==> config.mk <==
export PLATFORM = ihp-sg13g2
export DESIGN_NAME = mod_updown_ctr_flat
export DESIGN_NICKNAME = d
export VERILOG_FILES = /design/src/rtl/ctr_pkg.sv /design/src/rtl/mod_updown_ctr_if.sv /design/src/rtl/mod_updown_ctr_jk_cell.sv /design/src/rtl/mod_updown_ctr.sv /design/src/flat_wrapper.sv
export SDC_FILE = /design/constraint.sdc
export NUM_CORES = 1
export LEC_CHECK = 0
export BUFFER_PORTS_ARGS = -buffer_cell sg13g2_buf_2
export CELL_PAD_IN_SITES_DETAIL_PLACEMENT = 0
export CELL_PAD_IN_SITES_GLOBAL_PLACEMENT = 1
export CORE_AREA = 20 20 83 86
export CTS_BUF_LIST = sg13g2_buf_8
export CTS_CLUSTER_DIAMETER = 50
export CTS_CLUSTER_SIZE = 5
export DETAILED_ROUTE_END_ITERATION = 8
export DIE_AREA = 0 0 103 106
export PLACE_DENSITY = 0.48
export SLEW_MARGIN = 20
export SYNTH_ARGS = -nofsm -noshare
export SYNTH_HDL_FRONTEND = slang
export SYNTH_HIERARCHICAL = 1
export SYNTH_SLANG_ARGS = --single-unit
==> constraint.sdc <==
create_clock -name clk -period 1.52 [get_ports clk]
set_input_delay 0.152 -clock clk [delete_from_list [all_inputs] [get_ports clk]]
set_output_delay 0.152 -clock clk [all_outputs]
set_load 0.005 [all_outputs]
==> src/rtl/ctr_pkg.sv <==
// Shared constants and helpers for the up/down counter family.
// clog2_f lets instantiators size WIDTH from a desired MODULUS.
package ctr_pkg;

  localparam int SAT_WRAP = 0;
  localparam int SAT_HOLD = 1;

  // Bits needed to hold values 0..value-1 (value >= 2).
  function automatic int clog2_f(input int value);
    int r;
    r = 0;
    for (int i = 0; i < 31; i++) begin
      if ((1 << i) < value) r = i + 1;
    end
    return r;
  endfunction

endpackage

==> src/rtl/mod_updown_ctr_if.sv <==
// Control/status bundle for mod_updown_ctr: the master drives the controls,
// the slave (the counter) returns the count and flags.
interface mod_updown_ctr_if #(
  parameter int WIDTH = 4
) ();

  logic             en;
  logic             up_dn;
  logic             load;
  logic [WIDTH-1:0] d;
  logic [WIDTH-1:0] q;
  logic             tc;
  logic             ovf;

  modport master (output en, up_dn, load, d, input q, tc, ovf);
  modport slave  (input en, up_dn, load, d, output q, tc, ovf);

endinterface

==> src/rtl/mod_updown_ctr_jk_cell.sv <==
// Single JK flip-flop with synchronous active-high reset; one per counter bit.
module mod_updown_ctr_jk_cell (
  input  logic clk,
  input  logic rst,
  input  logic j_i,
  input  logic k_i,
  output logic q_o
);

  logic q_q;
  logic q_d;

  always_comb begin
    q_d = q_q;
    case ({j_i, k_i})
      2'b01:   q_d = 1'b0;
      2'b10:   q_d = 1'b1;
      2'b11:   q_d = ~q_q;
      default: q_d = q_q;
    endcase
  end

  always_ff @(posedge clk) begin
    if (rst) q_q <= 1'b0;
    else     q_q <= q_d;
  end

  assign q_o = q_q;

endmodule

==> src/rtl/mod_updown_ctr.sv <==
// Parametrised synchronous up/down counter built from JK cells, with load,
// wrap/saturate at range ends, combinational terminal count and registered overflow.
module mod_updown_ctr
  import ctr_pkg::*;
#(
  parameter int WIDTH    = 4,
  parameter int MODULUS  = 2 ** WIDTH,
  parameter int SATURATE = SAT_WRAP
) (
  input logic             clk,
  input logic             rst,
  mod_updown_ctr_if.slave bus
);

  localparam logic [WIDTH-1:0] MAX_V = WIDTH'(MODULUS - 1);
  localparam bit               HOLD  = (SATURATE == SAT_HOLD);

  logic [WIDTH-1:0] cnt_q;
  logic [WIDTH-1:0] t_up;
  logic [WIDTH-1:0] t_dn;
  logic [WIDTH-1:0] tog;
  logic [WIDTH-1:0] v;
  logic [WIDTH-1:0] j;
  logic [WIDTH-1:0] k;
  logic             force_v;
  logic             at_max;
  logic             at_min;
  logic             tc_raw;
  logic             ovf_d;
  logic             ovf_q;

  assign at_max = (cnt_q == MAX_V);
  assign at_min = (cnt_q == '0);

  // Toggle masks for a plain binary step; each cell also gets J/K from the mux below.
  for (genvar gi = 0; gi < WIDTH; gi++) begin : g_bit
    if (gi == 0) begin : g_lsb
      assign t_up[gi] = 1'b1;
      assign t_dn[gi] = 1'b1;
    end else begin : g_upper
      assign t_up[gi] = &cnt_q[gi-1:0];
      assign t_dn[gi] = &(~cnt_q[gi-1:0]);
    end

    mod_updown_ctr_jk_cell u_cell (
      .clk (clk),
      .rst (rst),
      .j_i (j[gi]),
      .k_i (k[gi]),
      .q_o (cnt_q[gi])
    );
  end

  // Load and range-end cases force a value; ordinary steps toggle.
  always_comb begin
    force_v = 1'b0;
    v       = cnt_q;
    tog     = '0;
    if (bus.load) begin
      force_v = 1'b1;
      v       = (bus.d > MAX_V) ? MAX_V : bus.d;
    end else if (bus.en) begin
      if (bus.up_dn) begin
        if (at_max) begin
          force_v = 1'b1;
          v       = HOLD ? cnt_q : '0;
        end else begin
          tog = t_up;
        end
      end else begin
        if (at_min) begin
          force_v = 1'b1;
          v       = HOLD ? cnt_q : MAX_V;
        end else begin
          tog = t_dn;
        end
      end
    end
  end

  assign j = force_v ? v  : tog;
  assign k = force_v ? ~v : tog;

  assign tc_raw = ~rst & bus.en & ~bus.load &
                  ((bus.up_dn & at_max) | (~bus.up_dn & at_min));
  assign ovf_d  = tc_raw;

  always_ff @(posedge clk) begin
    if (rst) ovf_q <= 1'b0;
    else     ovf_q <= ovf_d;
  end

  assign bus.q   = cnt_q;
  assign bus.tc  = tc_raw;
  assign bus.ovf = ovf_q;

endmodule
==> src/flat_wrapper.sv <==
// flat-port wrapper written by rule: the top's interface ports become plain ports
module mod_updown_ctr_flat import ctr_pkg::*;
#(
  parameter int WIDTH    = 4,
  parameter int MODULUS  = 2 ** WIDTH,
  parameter int SATURATE = SAT_WRAP
)
  (clk, rst, bus_en, bus_up_dn, bus_load, bus_d, bus_q, bus_tc, bus_ovf);
  mod_updown_ctr_if #(.WIDTH(WIDTH)) bus_i ();
  input logic clk;
  input logic rst;
  input wire logic [$bits(bus_i.en)-1:0] bus_en;
  input wire logic [$bits(bus_i.up_dn)-1:0] bus_up_dn;
  input wire logic [$bits(bus_i.load)-1:0] bus_load;
  input wire logic [$bits(bus_i.d)-1:0] bus_d;
  output wire logic [$bits(bus_i.q)-1:0] bus_q;
  output wire logic [$bits(bus_i.tc)-1:0] bus_tc;
  output wire logic [$bits(bus_i.ovf)-1:0] bus_ovf;
  assign bus_i.en = bus_en;
  assign bus_i.up_dn = bus_up_dn;
  assign bus_i.load = bus_load;
  assign bus_i.d = bus_d;
  assign bus_q = bus_i.q;
  assign bus_tc = bus_i.tc;
  assign bus_ovf = bus_i.ovf;
  mod_updown_ctr #(.WIDTH(WIDTH), .MODULUS(MODULUS), .SATURATE(SATURATE)) u_core (.clk(clk), .rst(rst), .bus(bus_i));
endmodule
==> flow_results.xml, run 1 <==
<?xml version="1.0" encoding="UTF-8"?>
<metrics>
  <group name="final_layout">
    <metric name="final_core_util" unit="%">29.7</metric>
    <metric name="insertedDiodeCount" unit="">0</metric>
    <metric name="nets" unit="">104</metric>
    <metric name="final_layout_size_suffix_gt1_share" unit="%">26.6</metric>
    <metric name="flow.area_growth_from_synthesis" unit="%">27.5</metric>
    <metric name="stdcell_count" unit="">94</metric>
  </group>
  <group name="route">
    <metric name="via_per_inst" unit="">5.62</metric>
    <metric name="detail-route-antenna-nets" unit="">0</metric>
    <metric name="drc_violation_total_after_the_first_tritonroute_iteration" unit="">28</metric>
    <metric name="routed_wire_length_per_instance" unit="um">21.3</metric>
    <metric name="routed_wirelength" unit="um">2000</metric>
    <metric name="remaining_drc_errors" unit="">0</metric>
    <metric name="route.vias.total" unit="">528</metric>
    <metric name="dr.pass1.iters" unit="">4</metric>
  </group>
  <group name="clocking">
    <metric name="cts.clk_slew.worst_paths" unit="ps">20</metric>
    <metric name="postCtsHoldBufs" unit="">0</metric>
    <metric name="cts_repair_resize_count" unit="">0</metric>
    <metric name="number_of_h_tree_levels" unit="">1</metric>
    <metric name="tritoncts.num_buffers" unit="">3</metric>
    <metric name="tritoncts" unit="">built</metric>
    <metric name="clkSinkCount" unit="">5</metric>
    <metric name="clk-insertion-delay-late" unit="ps">120</metric>
    <metric name="cts_root_buffer" unit="">buf_8</metric>
    <metric name="cts_post_setup_buffers_inserted" unit="">0</metric>
    <metric name="cts-root-to-sink-buffers" unit="">2</metric>
  </group>
  <group name="min_path">
    <metric name="hp-class" unit="">input port to register</metric>
  </group>
  <group name="power_and_ir_drop">
    <metric name="cellPowerDensity" unit="mW/mm^2">436</metric>
    <metric name="leakage" unit="uW">0.167</metric>
    <metric name="ir_worst_vdd" unit="mV">3.85</metric>
  </group>
  <group name="yosys">
    <metric name="warnings_synthesis" unit="">8</metric>
    <metric name="dominantRegCellSynth" unit="">dfrbpq_1</metric>
    <metric name="ys_top_cells_by_area" unit="">dfrbpq_1 28%, nand2b_1 14%, a21oi_1 7.2%, a21oi_2 6.6%, o21ai_1 6.2%</metric>
    <metric name="post_synth_num_cell_types" unit="">22</metric>
    <metric name="synth.cells.most_frequent" unit="">14 x nand2b_1, 7 x a21oi_1, 6 x o21ai_1</metric>
    <metric name="yosys.cell_count.top_type" unit="">nand2b_1</metric>
    <metric name="synth.yosys.seq_area_share" unit="%">27.9</metric>
    <metric name="synth.net_count" unit="">80</metric>
    <metric name="instance_count_of_the_mapped_netlist" unit="">71</metric>
    <metric name="synthDominantAreaCellType" unit="">dfrbpq_1</metric>
    <metric name="synth-seq-cells" unit="">5</metric>
    <metric name="netlist_area" unit="sq um">878</metric>
    <metric name="synth.top_cell.area_share" unit="%">27.9</metric>
    <metric name="synthesized_area_divided_by_synthesized_cell_count" unit="sq um">12.4</metric>
  </group>
  <group name="sta">
    <metric name="timing_worst_slew_pin_value" unit="ps">169</metric>
    <metric name="max_clock_skew" unit="ps">0.822</metric>
    <metric name="finalHoldViolCount" unit="">0</metric>
    <metric name="slew_viol_final" unit="">0</metric>
    <metric name="final-setup-viol-count" unit="">0</metric>
    <metric name="maxClockFrequency" unit="MHz">854</metric>
    <metric name="final_cycle_share" unit="%">77.0</metric>
    <metric name="layout_min_cycle_time" unit="ps">1170</metric>
    <metric name="worst_slew_margin_rel" unit="%">93.3</metric>
    <metric name="fanout_violations" unit="">0</metric>
    <metric name="rsz0062_at_grt" unit="">false</metric>
    <metric name="finalSetupTns" unit="ps">0</metric>
  </group>
  <group name="global_routing">
    <metric name="first_global_vias" unit="">521</metric>
    <metric name="first_pass_grt_wire_length" unit="um">3170</metric>
    <metric name="grt_use_total" unit="%">2.73</metric>
    <metric name="antenna_found_initial" unit="">0</metric>
    <metric name="overflow" unit="">0</metric>
    <metric name="grt_start_max_net_pins" unit="">9</metric>
  </group>
  <group name="flow_run">
    <metric name="cap_viol_max_count" unit="">0</metric>
  </group>
  <group name="floorplan">
    <metric name="floorplan.io_pins" unit="">15</metric>
    <metric name="tapCellCount" unit="">0</metric>
    <metric name="floorplan.initialDensity" unit="%">23.3</metric>
    <metric name="die_area" unit="sq mm">0.0109</metric>
    <metric name="rows" unit="">16</metric>
    <metric name="die_width" unit="um">103</metric>
    <metric name="die_height" unit="um">106</metric>
    <metric name="core_area" unit="sq mm">0.00377</metric>
  </group>
  <group name="setup_path">
    <metric name="type_of_origin_of_the_critical_path" unit="">register</metric>
    <metric name="worst-setup-path-type" unit="">register to output port</metric>
    <metric name="timing.critical_path.cells" unit="">buf_1 -&gt; or4_1 -&gt; mux2_2 -&gt; nor3_1 -&gt; buf_2</metric>
    <metric name="slowest_cell_on_the_critical_path" unit="">dfrbpq_1</metric>
    <metric name="count_of_buffering_cells_on_the_critical_path_with_inverters_included" unit="">2</metric>
    <metric name="crit_family" unit="">simple AND/OR/NAND/NOR gates</metric>
    <metric name="crit_path_end_kind" unit="">output port</metric>
    <metric name="arrival" unit="ps">1020</metric>
    <metric name="timing.critical_path.fanout_max" unit="">6</metric>
    <metric name="critical-path-max-stage-delay" unit="ps">200</metric>
    <metric name="worst_path_required" unit="ps">1370</metric>
  </group>
  <group name="placed_design">
    <metric name="hpwlAfterDp" unit="um">1660</metric>
    <metric name="placedCellCount" unit="">90</metric>
    <metric name="io_buffer_count" unit="">14</metric>
    <metric name="globalplace.congestion" unit="">0.488</metric>
  </group>
  <group name="status">
    <metric name="run_status" unit="">finished, final reports clean</metric>
  </group>
</metrics>
==> cells in the final DEF (no fill, tap or decap), types with 3 or more instances in the layout <==
cell type and n:
buf_2 15, nand2b_1 14, a21oi_1 7, o21ai_1 6, buf_1 5, dfrbpq_1 5, tiehi 5, inv_1 4
a21oi_2 4, buf_8 3, nor3_1 3, nor2_1 3, nand2_1 3
==> cells by family after synthesis <==
logic type | share of synthesized area [%]
and+or+nand+nor | 36.8
AOI/OAI and AO/OA | 26.2
DFF | 27.9
other | 4.13
buffers and inverters | 2.69
muxes | 2.27
==> registers in the layout, indices dropped and copies added (netlist names) <==
name and count:
u_core/g_bit.u_cell/q_o 4, u_core/bus.ovf 1
==> final timing paths <==
check                                  start                         end  slack (ps)  cells after the start
setup / recovery  u_core/g_bit[1].u_cell/q_o                      bus_tc         350                      5
hold / removal                           rst  u_core/g_bit[0].u_cell/q_o         220                      2
setup reg to reg  u_core/g_bit[1].u_cell/q_o  u_core/g_bit[0].u_cell/q_o         410                      7
hold reg to reg   u_core/g_bit[1].u_cell/q_o  u_core/g_bit[1].u_cell/q_o         350                      2
==> per-stage QoR <==
step                      setup slack (ps)  power [uW]  area, sq um  hold slack (ps)
final                                  350         488         1120              221
after global routing                   275         513         1120              229
after CTS                              332         496         1120              220
after detailed placement               426         298         1040              348
after global placement                 434         300         1040              340
after floorplan                        478         260          878              202
==> final cells by class <==
cell class                      count  area [sq um]
Sequential cell                     5           245
Fill cell                         278          2650
Clock inverter                      1          5.44
Inverter                            3          16.3
Timing Repair Buffer               20           172
Multi-Input combinational cell     57           573
Tie cell                            5          36.3
Clock buffer                        3          70.8
==> layer usage <==
layer / part of all wire [%] / up-vias / track usage [%] / wire (um)
Metal5: 0 / - / 0 / 0
Metal4: 0.50 / 0 / 0 / 10
Metal3: 50 / 4 / 4.64 / 991
Metal2: 50 / 234 / 6.53 / 999
Metal1: - / 290 / - / -
==> worst reg2reg max path, stage delays in order, from the launching register on <==
cell	delay, ps
dfrbpq_1	200
buf_1	120
or4_1	200
mux2_2	170
nor2_2	70
a221oi_1	70
nand2b_1	110
a21oi_2	60
==> power breakdown <==
part / switching [uW] / internal [uW]
clock: 45.1 / 146
sequential: 9.02 / 191
combinational: 48.1 / 48.0
(Power assumes the default switching activity.)
==> inputs of run 2 (changes only) <==
==> constraint.sdc (replaced) <==
create_clock -name clk -period 1.15 [get_ports clk]
set_input_delay 0.115 -clock clk [delete_from_list [all_inputs] [get_ports clk]]
set_output_delay 0.115 -clock clk [all_outputs]
set_load 0.005 [all_outputs]
==> run 2 against run 1 <==
Compared with the run above: sequential share of layout area shrank 0.52 points; cell count grew 3.2%; total power grew 34%; combinational power grew 42%; critical endpoint unchanged.
==> flow_results.xml, run 2 (synthesized netlist as in run 1, its figures left out) <==
<?xml version="1.0" encoding="UTF-8"?>
<metrics>
  <group name="status">
    <metric name="run_status" unit="">finished, final reports clean</metric>
  </group>
  <group name="setup_path">
    <metric name="worst_r2r_path_depth" unit="">6</metric>
    <metric name="slowest_cell_on_the_critical_path" unit="">or4_1</metric>
    <metric name="worst-setup-path-type" unit="">register to output port</metric>
    <metric name="crit_family" unit="">simple AND/OR/NAND/NOR gates</metric>
    <metric name="worst_path_required" unit="ps">1030</metric>
    <metric name="arrival" unit="ps">930</metric>
    <metric name="timing.critical_path.fanout_max" unit="">3</metric>
    <metric name="count_of_buffering_cells_on_the_critical_path_with_inverters_included" unit="">1</metric>
    <metric name="timing.critical_path.cells" unit="">or4_1 -&gt; mux2_2 -&gt; nor3_1 -&gt; buf_2</metric>
    <metric name="worstSetupPathDepth" unit="">4</metric>
    <metric name="crit_path_end_kind" unit="">output port</metric>
    <metric name="critical-path-max-stage-delay" unit="ps">250</metric>
    <metric name="type_of_origin_of_the_critical_path" unit="">register</metric>
  </group>
  <group name="sta">
    <metric name="timing_worst_slew_pin_value" unit="ps">170</metric>
    <metric name="worst_slew_margin_rel" unit="%">93.2</metric>
    <metric name="whs" unit="ps">178</metric>
    <metric name="slew_viol_final" unit="">0</metric>
    <metric name="finalHoldViolCount" unit="">0</metric>
    <metric name="rsz0062_at_grt" unit="">false</metric>
    <metric name="final-setup-viol-count" unit="">0</metric>
    <metric name="final_cycle_share" unit="%">91.0</metric>
    <metric name="layout_min_cycle_time" unit="ps">1050</metric>
    <metric name="fanout_violations" unit="">0</metric>
    <metric name="finalSetupTns" unit="ps">0</metric>
    <metric name="maxClockFrequency" unit="MHz">955</metric>
    <metric name="max_clock_skew" unit="ps">1.21</metric>
  </group>
  <group name="placed_design">
    <metric name="globalplace.congestion" unit="">0.489</metric>
    <metric name="hpwlAfterDp" unit="um">1670</metric>
    <metric name="io_buffer_count" unit="">14</metric>
  </group>
  <group name="global_routing">
    <metric name="grt_use_total" unit="%">2.91</metric>
    <metric name="overflow" unit="">0</metric>
    <metric name="antenna_found_initial" unit="">0</metric>
    <metric name="grt_start_max_net_pins" unit="">9</metric>
    <metric name="first_global_vias" unit="">613</metric>
    <metric name="first_pass_grt_wire_length" unit="um">3460</metric>
  </group>
  <group name="min_path">
    <metric name="hold_path_depth" unit="">2</metric>
    <metric name="hp-class" unit="">input port to register</metric>
  </group>
  <group name="power_and_ir_drop">
    <metric name="power.share.sequential" unit="%">39.9</metric>
    <metric name="cellPowerDensity" unit="mW/mm^2">570</metric>
    <metric name="cell_internal_pwr" unit="uW">514</metric>
    <metric name="netSwitchingFraction" unit="%">21.3</metric>
    <metric name="clockPowerShare" unit="%">39.1</metric>
    <metric name="comb_power_share" unit="%">21.0</metric>
    <metric name="ir_worst_vdd" unit="mV">3.56</metric>
    <metric name="leakage" unit="uW">0.167</metric>
    <metric name="total_switching_power" unit="uW">139</metric>
  </group>
  <group name="route">
    <metric name="drc_violation_total_after_the_first_tritonroute_iteration" unit="">20</metric>
    <metric name="route.layer.metal2.wl" unit="um">962</metric>
    <metric name="routed_wire_length_per_instance" unit="um">21.1</metric>
    <metric name="detail-route-antenna-nets" unit="">0</metric>
    <metric name="wl_metal3" unit="um">1090</metric>
    <metric name="route.vias.total" unit="">553</metric>
    <metric name="via_per_inst" unit="">5.70</metric>
    <metric name="dr.pass1.iters" unit="">4</metric>
    <metric name="remaining_drc_errors" unit="">0</metric>
    <metric name="metal4_length" unit="um">0</metric>
    <metric name="routed_wirelength" unit="um">2050</metric>
  </group>
  <group name="clocking">
    <metric name="cts-root-to-sink-buffers" unit="">2</metric>
    <metric name="clkSinkCount" unit="">5</metric>
    <metric name="tritoncts" unit="">built</metric>
    <metric name="clk-insertion-delay-late" unit="ps">120</metric>
    <metric name="cts_repair_resize_count" unit="">0</metric>
    <metric name="cts_post_setup_buffers_inserted" unit="">0</metric>
    <metric name="postCtsHoldBufs" unit="">0</metric>
    <metric name="cts.clk_slew.worst_paths" unit="ps">20</metric>
    <metric name="cts_root_buffer" unit="">buf_8</metric>
    <metric name="tritoncts.num_buffers" unit="">3</metric>
    <metric name="number_of_h_tree_levels" unit="">1</metric>
  </group>
  <group name="final_layout">
    <metric name="nets" unit="">107</metric>
    <metric name="final_cell_mix" unit="">16 x buf_2, 14 x nand2b_1, 7 x buf_1, 7 x a21oi_1, 6 x o21ai_1</metric>
    <metric name="multi_input_comb_area" unit="sq um">577</metric>
    <metric name="insertedDiodeCount" unit="">0</metric>
    <metric name="layout_commonest_cell" unit="">buf_2</metric>
    <metric name="largest_reg_flops" unit="">4</metric>
    <metric name="final_layout_size_suffix_gt1_share" unit="%">27.8</metric>
    <metric name="flow.area_growth_from_synthesis" unit="%">30.6</metric>
    <metric name="layout.filler_cells" unit="">270</metric>
    <metric name="register_area" unit="sq um">245</metric>
  </group>
  <group name="floorplan">
    <metric name="die_area" unit="sq mm">0.0109</metric>
    <metric name="floorplan.io_pins" unit="">15</metric>
    <metric name="die_width" unit="um">103</metric>
    <metric name="floorplan.initialDensity" unit="%">23.3</metric>
    <metric name="core_area" unit="sq mm">0.00377</metric>
    <metric name="tapCellCount" unit="">0</metric>
    <metric name="rows" unit="">16</metric>
    <metric name="die_height" unit="um">106</metric>
  </group>
  <group name="flow_run">
    <metric name="cap_viol_max_count" unit="">0</metric>
  </group>
</metrics>
## run 2: routing by layer
metal   vias up  GRT usage (%)  share of wire, %
Metal4        0              0                 0
Metal3        0           5.37                53
Metal1      297              -                 -
Metal2      256           6.39                47
Metal5        -              0                 0
## run 2: worst paths after layout
path,from,to,slack [ps]
worst max-delay path,u_core/g_bit[0].u_cell/q_o,bus_tc,100
worst min-delay path,rst,u_core/g_bit[3].u_cell/q_o,180
worst max register to register,u_core/g_bit[0].u_cell/q_o,u_core/g_bit[0].u_cell/q_o,110
worst min register to register,u_core/g_bit[1].u_cell/q_o,u_core/g_bit[1].u_cell/q_o,340
## run 2: power groups by stage
| stage | logic (uW) | registers [uW] | clock network (uW) |
|---|---|---|---|
| final | 137 | 261 | 255 |
| after global routing | 155 | 262 | 274 |
| after CTS | 137 | 261 | 259 |
| after detailed placement | 136 | 262 | 0 |
| after global placement | 137 | 263 | 0 |
| after floorplan | 74.6 | 268 | 0 |
## run 2: area by class of cell
| class | instances | area share, % |
|---|---|---|
| multi-input cells | 57 | 50.3 |
| flip-flops and latches | 5 | 21.4 |
| repair buffers | 23 | 17.1 |
| clock buffers | 3 | 6.17 |
| tie cells | 5 | 3.16 |
| inverters | 3 | 1.42 |
| clock inverters | 1 | 0.475 |
## run 2: metrics by stage
step | instance area, sq um | setup slack, ps | instances | util (%) | power (uW)
global placement | 1070 | 98.1 | 93 | 28.2 | 399
finish | 1150 | 103 | 97 | 30.4 | 654
detailed placement | 1070 | 102 | 93 | 28.2 | 398
floorplan | 878 | 108 | 71 | - | 343
CTS | 1140 | 76.6 | 97 | 30.2 | 657
global route | 1150 | 5.35 | 97 | 30.4 | 691
